**config.mk**
```make
export PLATFORM = ihp-sg13g2
export DESIGN_NAME = idu_redirect_arb
export DESIGN_NICKNAME = d
export VERILOG_FILES = /design/src/rtl/idu_redirect_arb.sv
export SDC_FILE = /design/constraint.sdc
export NUM_CORES = 1
export LEC_CHECK = 0
export BUFFER_PORTS_ARGS = -buffer_cell sg13g2_buf_2
export CAP_MARGIN = 20
export CORE_ASPECT_RATIO = 1.25
export CORE_UTILIZATION = 35
export CTS_CLUSTER_SIZE = 5
export DETAILED_ROUTE_END_ITERATION = 10
export SYNTH_ARGS = -nofsm -noshare
export SYNTH_HDL_FRONTEND = slang
export SYNTH_SLANG_ARGS = --single-unit
export TNS_END_PERCENT = 1
```
**constraint.sdc**
```tcl
create_clock -name clk -period 2.19 [get_ports clk]
set_input_delay 0.219 -clock clk [delete_from_list [all_inputs] [get_ports clk]]
set_output_delay 0.219 -clock clk [all_outputs]
set_load 0.01 [all_outputs]
```
**src/rtl/idu_redirect_arb.sv**
```systemverilog
// ============================================================================
// Module   : idu_redirect_arb
// Purpose  : Picks the oldest BJU mispredict and releases it as a PC redirect
//            when it commits. Traps pre-empt it. Optional perf counters are
//            built under the macro IDU_REDIRECT_PERF_EN.
// Revision : 1.0  initial release
// ============================================================================
`default_nettype none

module idu_redirect_arb #(
    parameter int ROB_IDX_W    = 5,
    parameter int FLUSH_CYCLES = 2
) (
    input  logic                 clk,
    input  logic                 rst_clk,
    input  logic                 bju0_vld,
    input  logic [ROB_IDX_W-1:0] bju0_rob_idx,
    input  logic [63:0]          bju0_addr,
    input  logic                 bju1_vld,
    input  logic [ROB_IDX_W-1:0] bju1_rob_idx,
    input  logic [63:0]          bju1_addr,
    input  logic [ROB_IDX_W-1:0] rob_head_idx,
    input  logic                 rob_commit_vld,
    input  logic [ROB_IDX_W-1:0] rob_commit_idx,
    input  logic                 exc_vld,
    input  logic [63:0]          exc_addr,
    output logic                 redirect_vld,
    output logic [63:0]          redirect_addr,
    output logic                 flush,
    output logic                 y_stall_ctrl,
    output logic [31:0]          perf_redirect_cnt,
    output logic [31:0]          perf_flush_cnt
);

    localparam logic [1:0] S_IDLE  = 2'd0;
    localparam logic [1:0] S_REDIR = 2'd1;
    localparam logic [1:0] S_FLUSH = 2'd2;

    localparam logic [3:0] C_FLUSH_LOAD = 4'(FLUSH_CYCLES - 1);

    logic [1:0]           state_q, state_d;
    logic [3:0]           cnt_q, cnt_d;
    logic                 pend_vld_q, pend_vld_d;
    logic [ROB_IDX_W-1:0] pend_idx_q, pend_idx_d;
    logic [63:0]          pend_addr_q, pend_addr_d;
    logic [63:0]          redir_addr_q, redir_addr_d;

    // Ages are distances from the ROB head, so wrapped subtraction orders them.
    logic [ROB_IDX_W-1:0] w_age0;
    logic [ROB_IDX_W-1:0] w_age1;
    logic [ROB_IDX_W-1:0] w_age_pend;
    logic [ROB_IDX_W-1:0] w_win_age;
    logic [ROB_IDX_W-1:0] w_win_idx;
    logic [63:0]          w_win_addr;
    logic                 w_sel1;
    logic                 w_win_vld;
    logic                 w_take;
    logic                 w_commit_match;

    assign w_age0     = bju0_rob_idx - rob_head_idx;
    assign w_age1     = bju1_rob_idx - rob_head_idx;
    assign w_age_pend = pend_idx_q - rob_head_idx;

    // Port 0 wins ties, so port 1 needs a strictly smaller age.
    assign w_sel1     = bju1_vld & (~bju0_vld | (w_age1 < w_age0));
    assign w_win_vld  = bju0_vld | bju1_vld;
    assign w_win_idx  = w_sel1 ? bju1_rob_idx : bju0_rob_idx;
    assign w_win_addr = w_sel1 ? bju1_addr    : bju0_addr;
    assign w_win_age  = w_sel1 ? w_age1       : w_age0;

    assign w_take = (state_q == S_IDLE) & w_win_vld &
                    (~pend_vld_q | (w_win_age < w_age_pend));

    assign w_commit_match = rob_commit_vld & pend_vld_q &
                            (rob_commit_idx == pend_idx_q) & (state_q == S_IDLE);

    // Pending slot and redirect target
    always_comb begin
        pend_vld_d   = pend_vld_q;
        pend_idx_d   = pend_idx_q;
        pend_addr_d  = pend_addr_q;
        redir_addr_d = redir_addr_q;
        if (exc_vld) begin
            pend_vld_d   = 1'b0;
            redir_addr_d = exc_addr;
        end else if (w_commit_match) begin
            pend_vld_d   = 1'b0;
            redir_addr_d = pend_addr_q;
        end else if (w_take) begin
            pend_vld_d  = 1'b1;
            pend_idx_d  = w_win_idx;
            pend_addr_d = w_win_addr;
        end
    end

    always_ff @(posedge clk or negedge rst_clk) begin
        if (!rst_clk) begin
            pend_vld_q   <= 1'b0;
            pend_idx_q   <= '0;
            pend_addr_q  <= 64'h0;
            redir_addr_q <= 64'h0;
        end else begin
            pend_vld_q   <= pend_vld_d;
            pend_idx_q   <= pend_idx_d;
            pend_addr_q  <= pend_addr_d;
            redir_addr_q <= redir_addr_d;
        end
    end

    // FSM state register
    always_ff @(posedge clk or negedge rst_clk) begin
        if (!rst_clk) begin
            state_q <= S_IDLE;
            cnt_q   <= 4'd0;
        end else begin
            state_q <= state_d;
            cnt_q   <= cnt_d;
        end
    end

    // FSM next state
    always_comb begin
        state_d = state_q;
        cnt_d   = cnt_q;
        case (state_q)
            S_IDLE: begin
                if (w_commit_match) begin
                    state_d = S_REDIR;
                end
            end
            S_REDIR: begin
                state_d = S_FLUSH;
                cnt_d   = C_FLUSH_LOAD;
            end
            S_FLUSH: begin
                if (cnt_q == 4'd0) begin
                    state_d = S_IDLE;
                end else begin
                    cnt_d = cnt_q - 4'd1;
                end
            end
            default: begin
                state_d = S_IDLE;
                cnt_d   = 4'd0;
            end
        endcase
        if (exc_vld) begin
            state_d = S_REDIR;
            cnt_d   = C_FLUSH_LOAD;
        end
    end

    // FSM outputs
    always_comb begin
        redirect_vld  = (state_q == S_REDIR);
        flush         = (state_q != S_IDLE);
        y_stall_ctrl  = (state_q != S_IDLE);
        redirect_addr = redir_addr_q;
    end

`ifdef IDU_REDIRECT_PERF_EN
    logic [31:0] perf_redir_q;
    logic [31:0] perf_flush_q;

    always_ff @(posedge clk or negedge rst_clk) begin
        if (!rst_clk) begin
            perf_redir_q <= 32'h0;
            perf_flush_q <= 32'h0;
        end else begin
            if (redirect_vld) begin
                perf_redir_q <= perf_redir_q + 32'd1;
            end
            if (flush) begin
                perf_flush_q <= perf_flush_q + 32'd1;
            end
        end
    end

    assign perf_redirect_cnt = perf_redir_q;
    assign perf_flush_cnt    = perf_flush_q;
`else
    assign perf_redirect_cnt = 32'h0;
    assign perf_flush_cnt    = 32'h0;
`endif

endmodule

`default_nettype wire

```
After elaboration in Yosys (flattened, before gate mapping)
Index checks and enable logic that the tools add are counted.
{"block": "totals", "reg_bits": 140, "inputBits": 218, "word_cells": 55}
{"block": "op_classes", "addsub": 4, "magnitude_cmp": 2, "n_eq_ne": 7, "n_mux": 15, "bitwise": 13, "reduce_logical": 8}
{"operator": "two-way mux 64 bit", "count": 3}
{"operator": "subtractor 5 bit", "count": 3}
{"operator": "case mux 4 bit (3 select lines)", "count": 1}
{"operator": "< comparator 5 bit", "count": 2}
{"operator": "two-way mux 5 bit", "count": 2}
{"operator": "!= test 3 bit, second input constant", "count": 3}
{"operator": "two-way mux 4 bit", "count": 2}
{"operator": "bitwise AND 1 bit", "count": 6}
{"operator": "two-way mux 2 bit", "count": 3}
{"operator": "case mux 2 bit (3 select lines)", "count": 1}
{"operator": "equality test 5 bit", "count": 1}
{"operator": "zero test 4 bit", "count": 1}
{"operator": "inverter 1 bit", "count": 4}
{"operator": "AND reduction 2 bit", "count": 2}
{"operator": "nonzero test 2 bit", "count": 2}
{"operator": "subtractor 4 x 1 -> 4 bit, second input constant", "count": 1}
{"operator": "two-way mux 1 bit", "count": 3}
{"operator": "OR 1 bit", "count": 3}
{"operator": "AND reduction 3 bit", "count": 1}
{"operator": "nonzero test 3 bit", "count": 1}
{"operator": "equality test 2 x 1 -> 1 bit, second input constant", "count": 1}
{"operator": "equality test 2 bit, second input constant", "count": 1}
{"operator": "zero test 2 bit", "count": 1}
{"operator": "!= test 2 bit, second input constant", "count": 1}

Longest topological paths before layout
Gate-level depths: netlist of run 1.
{"block": "logic_depth", "word_depth": 11, "ltp_mapped": 17}

Worst setup path after synthesis of run 1
OpenSTA, ideal clock, no wires.
{"block": "synth_path", "path_type": "in2reg", "from": "input port rob_head_idx[0]", "to": "register pend_idx_q[1]", "t_arrival_ns": 1.887, "setup_slack_ns": 0.177, "cell_stages": 17, "n_path_buf": 6, "path_cell_list": "buf_8 > nor2b_2 > a21oi_1 > a221oi_1 > or3_1 > and4_1 > a21o_1 > buf_1 > nor2_1 > buf_4 > mux4_1 > a221oi_1 > buf_2 > buf_8 > buf_8 > nand3b_1 > nand3_1"}
{"block": "synth_between", "elab_chain_cells": 9}
{"element": "from (decl)", "line_no": "22", "text": "input logic [ROB_IDX_W-1:0] rob_head_idx,"}
{"element": "subtractor 5 bit (on tied branches)", "line_no": "61, 60"}
{"element": "< comparator 5 bit", "line_no": "65", "text": "assign w_sel1 = bju1_vld & (~bju0_vld | (w_age1 < w_age0));"}
{"element": "OR 1 bit", "line_no": "65"}
{"element": "bitwise AND 1 bit", "line_no": "65"}
{"element": "two-way mux 5 bit", "line_no": "69", "text": "assign w_win_age = w_sel1 ? w_age1 : w_age0;"}
{"element": "< comparator 5 bit", "line_no": "72", "text": "(~pend_vld_q | (w_win_age < w_age_pend));"}
{"element": "OR 1 bit", "line_no": "72"}
{"element": "bitwise AND 1 bit", "line_no": "71", "text": "assign w_take = (state_q == S_IDLE) & w_win_vld &"}
{"element": "AND reduction 3 bit (no source line)"}
{"element": "to (signal assigned)", "line_no": "104", "text": "pend_idx_q <= pend_idx_d;"}
{"element": "to (decl)", "line_no": "44", "text": "logic [ROB_IDX_W-1:0] pend_idx_q, pend_idx_d;"}
Several ways; a longest one is shown, not always the timed one.
A chain may end at the register's enable or synchronous reset.

Final worst setup path of run 1
{"block": "layout_path", "from": "input port rob_head_idx[0]", "to": "register pend_addr_q[16]"}
{"block": "layout_between", "elab_chain_cells": 9}
{"element": "subtractor 5 bit (on tied branches)", "line_no": "61, 60"}
{"element": "< comparator 5 bit", "line_no": "65"}
{"element": "OR 1 bit", "line_no": "65"}
{"element": "bitwise AND 1 bit", "line_no": "65"}
{"element": "two-way mux 5 bit", "line_no": "69"}
{"element": "< comparator 5 bit", "line_no": "72"}
{"element": "OR 1 bit", "line_no": "72"}
{"element": "bitwise AND 1 bit", "line_no": "71"}
{"element": "AND reduction 3 bit (no source line)"}
{"element": "to (signal assigned)", "line_no": "105", "text": "pend_addr_q <= pend_addr_d;"}
{"element": "to (decl)", "line_no": "45", "text": "logic [63:0] pend_addr_q, pend_addr_d;"}
Several ways; a longest one is shown, not always the timed one.

==> results of run 1 <==
final timing paths:
path	from	slack, ps	depth (start not counted)	to
setup / recovery	rob_head_idx[0]	140	19	pend_addr_q[16]$_DFFE_PN0P_
hold / removal	exc_addr[6]	30	3	redirect_addr[6]$_DFFE_PN0P_
setup reg to reg	pend_idx_q[0]$_DFFE_PN0P_	210	15	pend_addr_q[16]$_DFFE_PN0P_
hold reg to reg	cnt_q[3]$_DFFE_PN0P_	300	2	cnt_q[3]$_DFFE_PN0P_
max in group asynchronous	rst_clk	1370	4	redirect_addr[51]$_DFFE_PN0P_
min in group asynchronous	rst_clk	100	1	pend_addr_q[33]$_DFFE_PN0P_
flip-flops by register name, indices dropped and copies added (netlist names):
name	flops
pend_idx_q	5
cnt_q	4
pend_addr_q	64
pend_vld_q	1
redirect_addr	64
state_q	2
cells by family (layout without fill, tap and decap cells):
kind of cell | count (synthesis) | count (layout) | share of synthesized area
compound gates | 269 | 269 | 0.158
xor+xnor | 18 | 18 | 0.0143
buf+inv | 200 | 660 | 0.0973
flops | 140 | 140 | 0.376
mux | 74 | 74 | 0.0747
other cells | 1 | 64 | 0.000398
simple gates | 519 | 519 | 0.279
worst max-delay path: cells and delay by family:
family                 cells  cell delay [ps]
buffers and inverters      8              860
AO/OA/AOI/OAI              6              640
AND/OR/NAND/NOR            5              580
area by class of cell:
class / instances / share of cell area
clock buffers: 49 / 0.0621
clock inverters: 12 / 0.00270
inverters: 14 / 0.00314
multi-input cells: 880 / 0.396
flip-flops and latches: 140 / 0.283
tie cells: 64 / 0.0192
repair buffers: 585 / 0.233
report_power, final:
group          internal, mW  switching [mW]
clock network          2.18           0.949
registers              4.44           0.464
logic                  2.11            1.72
cell usage after synthesis (all sizes together):
cell type	n	area (µm²)
tielo	1	7.26
mux4	1	38.1
a21oi	82	755
or2	7	63.5
dfrbpq	140	6860
and3	70	889
xnor2	11	160
xor2	7	102
nor4	3	43.5
or4	2	29.0
a21o	2	25.4
nor2	21	152
nand2	87	631
nand3b	70	889
nor3	8	72.6
or3	5	63.5
inv	14	76.2
and2	69	626
nor2b	9	88.9
buf	186	1700
mux2	73	1320
nand3	147	1330
and4	1	14.5
o21ai	99	898
a22oi	10	108
a221oi	76	1100
nand2b	20	192
placed cells by master, fill, tap and decap left out, types with 70 or more instances in the layout:
| cell type | n |
|---|---|
| a21oi_1 | 80 |
| a221oi_1 | 76 |
| mux2_1 | 73 |
| nand3_1 | 147 |
| buf_1 | 187 |
| nand2_1 | 87 |
| buf_2 | 319 |
| o21ai_1 | 99 |
| nand3b_1 | 70 |
| and3_1 | 70 |
| dfrbpq_1 | 138 |
routing by layer:
layer	part of all wire	up-vias	GRT usage
Metal5	0	-	0
Metal4	0.031	0	0.00151
Metal3	0.41	261	0.136
Metal2	0.56	4856	0.245
Metal1	-	5446	-
timing repair:
action	in CTS	in global routing
hold buffers	47	9
endpoints found under the hold margin	47	9
setup buffers	0	4
setup endpoints to repair	0	56
resized for setup	0	8
metrics by stage:
step / hold slack [ps] / std cells
final: 30.8 / 1744
after global routing: 0.809 / 1744
after CTS: 1.29 / 1731
after detailed placement: 288 / 1623
after global placement: 277 / 1622
after floorplan: 266 / 1284
==> results.json, run 1 <==
{
  "status": "finished with violations",
  "violations": "max-fanout violations",
  "setup_ws_ps": 137,
  "setup_viol": 0,
  "io_buffers": 284,
  "postPlaceCellArea_mm2": 0.0217,
  "max_freq_mhz": 487,
  "grt_pass1_wl_um": 74900,
  "ir_worst_vdd_uv": 7620,
  "cts_buffer_depth": 3,
  "ant_nets": 0,
  "insertedDiodeCount": 0,
  "finalPower_mw": 11.9,
  "hold_path.class": "in -> reg",
  "core_mm2": 0.0515,
  "drt-metal2-wl_um": 28000,
  "antenna_found_initial": 0,
  "dp_slack_ps": -274,
  "end_kind": "flop",
  "dp_hpwl_um": 40300,
  "period_minus_slack_ps": 2050,
  "drt_wl_total_um": 50300,
  "std_cell_rows": 67,
  "wl_metal4_um": 1540,
  "syn_inst": 1221,
  "clk_pin_slew_ps": 20,
  "final_area_mm2": 0.0242,
  "netlist_area_mm2": 0.0182,
  "final_util": 0.470,
  "multiInputGateArea_mm2": 0.00961,
  "drtPass1Iterations": 4,
  "chipHeight_um": 290,
  "max_cap_violations": 0,
  "max_stage_delay_ps": 270,
  "leakagePower_nw": 1870,
  "die_x_um": 239,
  "ios": 349,
  "ys_types": 34,
  "final_hold_viol_count": 0,
  "drc": 0,
  "syn_to_final_growth_pct": 32.8,
  "overflow": 0,
  "power_density_mw_per_mm2": 490,
  "cts_tree": "built",
  "wl_per_cell_um": 28.9,
  "start_kind": "input pin",
  "grt_usage": 0.0925,
  "fin_crit_sh": 0.938,
  "slew_headroom": 0.894,
  "drt_iter0_markers": 576,
  "drive_gt1_frac": 0.231,
  "cts_buffers": 49,
  "seqCellArea_mm2": 0.00686,
  "start_util": 0.354,
  "yosysWarnings": 1,
  "clk_latency_ps": 380,
  "cp_max_fo": 8,
  "h-tree-depth": 5,
  "vias": 10600,
  "worstMarginPinSlew_ps": 266,
  "die_area_mm2": 0.0694,
  "synth.avg_cell_area_um2": 14.9,
  "grt_max_degree": 17,
  "metal3WireLength_um": 20800,
  "crit_required_ps": 2440,
  "crit_arrival_ps": 2300,
  "n_fill_cell": 3085,
  "first_global_vias": 10700,
  "finalMaxSlewViolations": 0,
  "drv_fanout": 1,
  "crit_type": "in -> reg",
  "path_common_cell": "buf_2",
  "nNetsFinal": 1952,
  "finalSetupTns_ps": 0,
  "crit_slowest_cell": "nor4_2",
  "vias_per_cell": 6.06,
  "gp_congestion": 0.572,
  "clock-sinks": 140,
  "worstPathCellList": "buf_2 > buf_2 > nand2b_2 > o21ai_1 > buf_1 > a21oi_1 > a22oi_1 > a221oi_1 > nor4_2 > buf_1 > o21ai_1 > and2_1 > a221oi_1 > buf_2 > buf_8 > buf_8 > buf_2 > nand3b_1 > nand3_1",
  "nWellTaps": 0,
  "finClkSkew_ps": 6.43,
  "seq_area_frac_synth": 0.376,
  "ys_ff_latch": 140,
  "cts_root_buf": "buf_8"
}
Note: power is estimated with default switching activity, not from simulation.
==> run 2, diff against run 1 <==
- CELL_PAD_IN_SITES_DETAIL_PLACEMENT: default -> 1
- CELL_PAD_IN_SITES_GLOBAL_PLACEMENT: default -> 1
- PLACE_DENSITY_LB_ADDON: default -> 0.1
- clock period: 2.19 -> 2.6 ns (I/O delays scaled with it)
==> results.json, run 2 (synthesis results as in run 1) <==
{
  "die_x_um": 239,
  "grt_pass1_wl_um": 79500,
  "ios": 349,
  "power_density_mw_per_mm2": 430,
  "n_fill_cell": 3698,
  "wl_per_cell_um": 32.6,
  "cp_max_fo": 8,
  "leakagePower_nw": 1780,
  "vias": 10100,
  "clock-sinks": 140,
  "crit_required_ps": 2840,
  "layoutNonFillerInstCount": 1644,
  "drtPass1Iterations": 4,
  "grt_util_metal3": 0.146,
  "end_kind": "flop",
  "std_cell_rows": 67,
  "hold_path.class": "in -> reg",
  "slew_headroom": 0.841,
  "max_cap_violations": 0,
  "clk_pin_slew_ps": 30,
  "ant_nets": 0,
  "antenna_found_initial": 0,
  "reg2reg_setup_slack_ps": 280,
  "crit_slowest_cell": "dfrbpq_1",
  "worstPathCellList": "buf_2 > buf_1 > or2_1 > mux2_1 > o21ai_1 > a221oi_1 > nand3_1 > and2_1 > a221oi_1 > buf_8 > buf_8 > buf_2 > buf_1 > nand3b_1 > nand3_1",
  "core_mm2": 0.0515,
  "start_util": 0.354,
  "crit_buf_inv": 6,
  "cts_buffers": 49,
  "worstMarginPinSlew_ps": 400,
  "cts_hold_buf": 0,
  "max_stage_delay_ps": 280,
  "ctsResizeCount": 0,
  "max_freq_mhz": 430,
  "grt_max_degree": 17,
  "overflow": 0,
  "cts_setup_buffers": 0,
  "finalSetupTns_ps": 0,
  "clk_latency_ps": 380,
  "multiInputGateArea_mm2": 0.00960,
  "chipHeight_um": 290,
  "nNetsFinal": 1852,
  "layout_common_cells": "buf_2 (300), buf_1 (175), nand3_1 (147)",
  "insertedDiodeCount": 0,
  "status": "finished with violations",
  "finalMaxSlewViolations": 0,
  "start_kind": "flop",
  "drt_wl_total_um": 53500,
  "drive_gt1_frac": 0.223,
  "fin_crit_sh": 0.894,
  "crit_arrival_ps": 2570,
  "first_global_vias": 10800,
  "io_buffers": 284,
  "cts_buffer_depth": 3,
  "crit_type": "reg -> reg",
  "critPathTopFamily": "buffers and inverters",
  "drv_fanout": 1,
  "drc": 0,
  "die_area_mm2": 0.0694,
  "nWellTaps": 0,
  "gp_congestion": 0.549,
  "drt_iter0_markers": 491,
  "busiest_layer": "Metal2",
  "violations": "max-fanout violations",
  "dp.cells": 1580,
  "dp_hpwl_um": 43600,
  "rsz0062_at_grt": "no",
  "setup_viol": 0,
  "syn_to_final_growth_pct": 24.7,
  "finClkSkew_ps": 11.6,
  "vias_per_cell": 6.15,
  "grt_usage": 0.0992,
  "cts_root_buf": "buf_8",
  "final_hold_viol_count": 0,
  "metal2_usage": 0.264,
  "h-tree-depth": 5,
  "period_minus_slack_ps": 2320,
  "use_metal4": 0.000315,
  "cts_tree": "built",
  "ir_worst_vdd_uv": 11200,
  "seqCellArea_mm2": 0.00686,
  "final_common_cell": "buf_2"
}
[run 2: cell count changes in the layout (fill, tap and decap cells not counted), sizes merged]
| cell | before | now |
|---|---|---|
| buf | 578 | 534 |
| dlygate4sd3 | 56 | 0 |
[run 2: final timing paths]
kind | startpoint | to | cells past startpoint
max in group asynchronous | rst_clk | redirect_addr[29]$_DFFE_PN0P_ | 4
setup reg to reg | pend_idx_q[1]$_DFFE_PN0P_ | pend_addr_q[48]$_DFFE_PN0P_ | 15
hold / removal | exc_addr[51] | redirect_addr[51]$_DFFE_PN0P_ | 3
min in group asynchronous | rst_clk | pend_addr_q[51]$_DFFE_PN0P_ | 1
setup / recovery | pend_idx_q[1]$_DFFE_PN0P_ | pend_addr_q[48]$_DFFE_PN0P_ | 15
hold reg to reg | cnt_q[3]$_DFFE_PN0P_ | cnt_q[3]$_DFFE_PN0P_ | 2
[run 2: report_power, final]
| group | internal (mW) | switching [mW] |
|---|---|---|
| sequential | 3.74 | 0.394 |
| combinational | 1.51 | 1.46 |
| clock | 1.84 | 0.835 |
[run 2: area by class of cell]
cell class | count | share of cell area
Timing Repair Buffer | 485 | 0.184
Sequential cell | 140 | 0.301
Tie cell | 64 | 0.0204
Inverter | 14 | 0.00335
Clock inverter | 12 | 0.00287
Multi-Input combinational cell | 880 | 0.422
Clock buffer | 49 | 0.0661
[run 2: metal layers]
metal / vias to the layer above / part of all wire / wire length [µm]
Metal3: 154 / 0.41 / 22200
Metal4: 0 / 0.016 / 853
Metal2: 4726 / 0.57 / 30500
Metal1: 5237 / - / -
Metal5: - / 0 / 0
[run 2: worst reg2reg max path: cells and delay by family, from the launching register on]
kind	cells	stage delay, ps
buf+inv	6	810
compound gates	3	450
mux	1	100
flops	1	280
simple gates	5	540
[run 2: per-stage QoR]
stage | area, µm² | hold slack [ps] | utilization | setup WS, ps | power (mW)
2_1_floorplan | 18700 | 266 | - | 546 | 6.42
3_3_place_gp | 21100 | 284 | 0.410 | 71.7 | 7.03
3_5_place_dp | 21200 | 285 | 0.410 | -29.3 | 7.12
4_1_cts | 22700 | 17.1 | 0.441 | 153 | 9.81
5_1_grt | 22800 | 6.79 | 0.441 | 72.9 | 10.3
6_report | 22800 | 48.7 | 0.441 | 276 | 9.78
==> run 3, diff against run 2 <==
- CAP_MARGIN: 20 -> default
- GPL_TIMING_DRIVEN: default -> 1
- clock period: 2.6 -> 2.8 ns (I/O delays scaled with it)
==> results.json, run 3 (synthesis results as in run 1) <==
{
  "end_kind": "flop",
  "wl_per_cell_um": 32.2,
  "insertedDiodeCount": 0,
  "overflow": 0,
  "core_mm2": 0.0515,
  "reg2reg_setup_slack_ps": 430,
  "dp_hpwl_um": 43000,
  "setup_viol": 0,
  "std_cell_rows": 67,
  "reg2reg_to": "pend_addr_q[44]$_DFFE_PN0P_",
  "vias_per_cell": 6.09,
  "violations": "max-fanout violations",
  "ir_worst_vdd_uv": 5110,
  "finClkSkew_ps": 9.82,
  "rsz0062_at_grt": "no",
  "slew_headroom": 0.824,
  "nWellTaps": 0,
  "crit_required_ps": 3050,
  "start_kind": "flop",
  "die_area_mm2": 0.0694,
  "hp-start": "exc_addr[12]",
  "drt-metal2-wl_um": 29700,
  "clock-sinks": 140,
  "grt_max_degree": 17,
  "clk_pin_slew_ps": 30,
  "finalMaxSlewViolations": 0,
  "hold_depth": 3,
  "period_minus_slack_ps": 2370,
  "cts_buffers": 49,
  "final_hold_viol_count": 0,
  "antenna_found_initial": 0,
  "final_util": 0.439,
  "grt_pass1_wl_um": 78600,
  "start_util": 0.354,
  "whs_endpoint": "redirect_addr[12]$_DFFE_PN0P_",
  "finalSetupTns_ps": 0,
  "postPlaceCellArea_mm2": 0.0210,
  "metal3WireLength_um": 22300,
  "first_global_vias": 10700,
  "ant_nets": 0,
  "ctsResizeCount": 0,
  "n_fill_cell": 3686,
  "final_area_mm2": 0.0226,
  "crit_arrival_ps": 2620,
  "cts_tree": "built",
  "io_buffers": 284,
  "ios": 349,
  "die_x_um": 239,
  "final_common_cell": "buf_2",
  "drive_gt1_frac": 0.221,
  "drt_wl_total_um": 52600,
  "wl_metal4_um": 548,
  "drt_iter0_markers": 516,
  "chipHeight_um": 290,
  "r2r-start": "state_q[0]$_DFFE_PN0P_",
  "cts_buffer_depth": 3,
  "leakagePower_nw": 1790,
  "hold_path.class": "in -> reg",
  "power_density_mw_per_mm2": 398,
  "drc": 0,
  "status": "finished with violations",
  "reg2reg_depth": 12,
  "worstMarginPinSlew_ps": 442,
  "fin_crit_sh": 0.847,
  "cp_max_fo": 8,
  "nNetsFinal": 1839,
  "layout_common_cells": "buf_2 (299), buf_1 (167), nand3_1 (147)",
  "cts_root_buf": "buf_8",
  "h-tree-depth": 5,
  "max_freq_mhz": 422,
  "cts_hold_buf": 0,
  "syn_to_final_growth_pct": 23.9,
  "crit_type": "reg -> reg",
  "clk_latency_ps": 380,
  "grt_usage": 0.0984,
  "vias": 9927,
  "drv_fanout": 1,
  "max_cap_violations": 0,
  "cts_setup_buffers": 0,
  "gp_congestion": 0.549,
  "drtPass1Iterations": 4
}
==> run 3: area by class of cell <==
| type | count | area (µm²) | share of cell area |
|---|---|---|---|
| inverters | 14 | 76.2 | 0.00337 |
| flip-flops and latches | 140 | 6860 | 0.303 |
| clock buffers | 49 | 1500 | 0.0665 |
| repair buffers | 472 | 4040 | 0.179 |
| clock inverters | 12 | 65.3 | 0.00289 |
| multi-input cells | 880 | 9600 | 0.425 |
| tie cells | 64 | 464 | 0.0205 |
==> run 3: worst max path at each step <==
| stage | startpoint | to | slack, ps | cells after the start |
|---|---|---|---|---|
| after floorplan | rob_head_idx[0] | pend_idx_q[1]$_DFFE_PN0P_ | 730 | 17 |
| after global placement | bju0_rob_idx[1] | pend_addr_q[33]$_DFFE_PN0P_ | 230 | 14 |
| after detailed placement | bju0_rob_idx[1] | pend_addr_q[44]$_DFFE_PN0P_ | 160 | 15 |
| after CTS | pend_idx_q[0]$_DFFE_PN0P_ | pend_addr_q[46]$_DFFE_PN0P_ | 320 | 11 |
| after global routing | state_q[0]$_DFFE_PN0P_ | pend_addr_q[39]$_DFFE_PN0P_ | 60 | 12 |
| final | state_q[0]$_DFFE_PN0P_ | pend_addr_q[44]$_DFFE_PN0P_ | 430 | 12 |
==> run 3: worst max-delay path, stage by stage, from the launching register on <==
cell	delay, ps
dfrbpq_1	230
or2_1	190
or2_1	140
nor4_1	150
nand3_1	240
nand2b_1	130
or3_1	120
buf_1	240
buf_1	230
buf_1	160
buf_1	210
a221oi_1	130
nand3_1	80
==> run 3: metrics by stage <==
| step | hold WS (ps) | worst slack, ps | instances | total power, mW |
|---|---|---|---|---|
| final | 62.2 | 429 | 1631 | 9.01 |
| after global routing | 20.3 | 65.0 | 1631 | 9.49 |
| after CTS | 31.1 | 317 | 1631 | 9.05 |
| after detailed placement | 289 | 161 | 1570 | 6.56 |
| after global placement | 285 | 227 | 1570 | 6.49 |
| after floorplan | 266 | 726 | 1284 | 5.96 |
==> run 3: per-layer routing <==
| layer | vias up | track usage | share of wire |
|---|---|---|---|
| Metal1 | 5214 | - | - |
| Metal2 | 4603 | 0.256 | 0.56 |
| Metal3 | 110 | 0.149 | 0.42 |
| Metal4 | 0 | 0 | 0.010 |
| Metal5 | - | 0 | 0 |
==> run 3: report_power, final <==
part | internal [mW] | switching, mW
logic | 1.37 | 1.32
registers | 3.47 | 0.369
clock network | 1.71 | 0.764
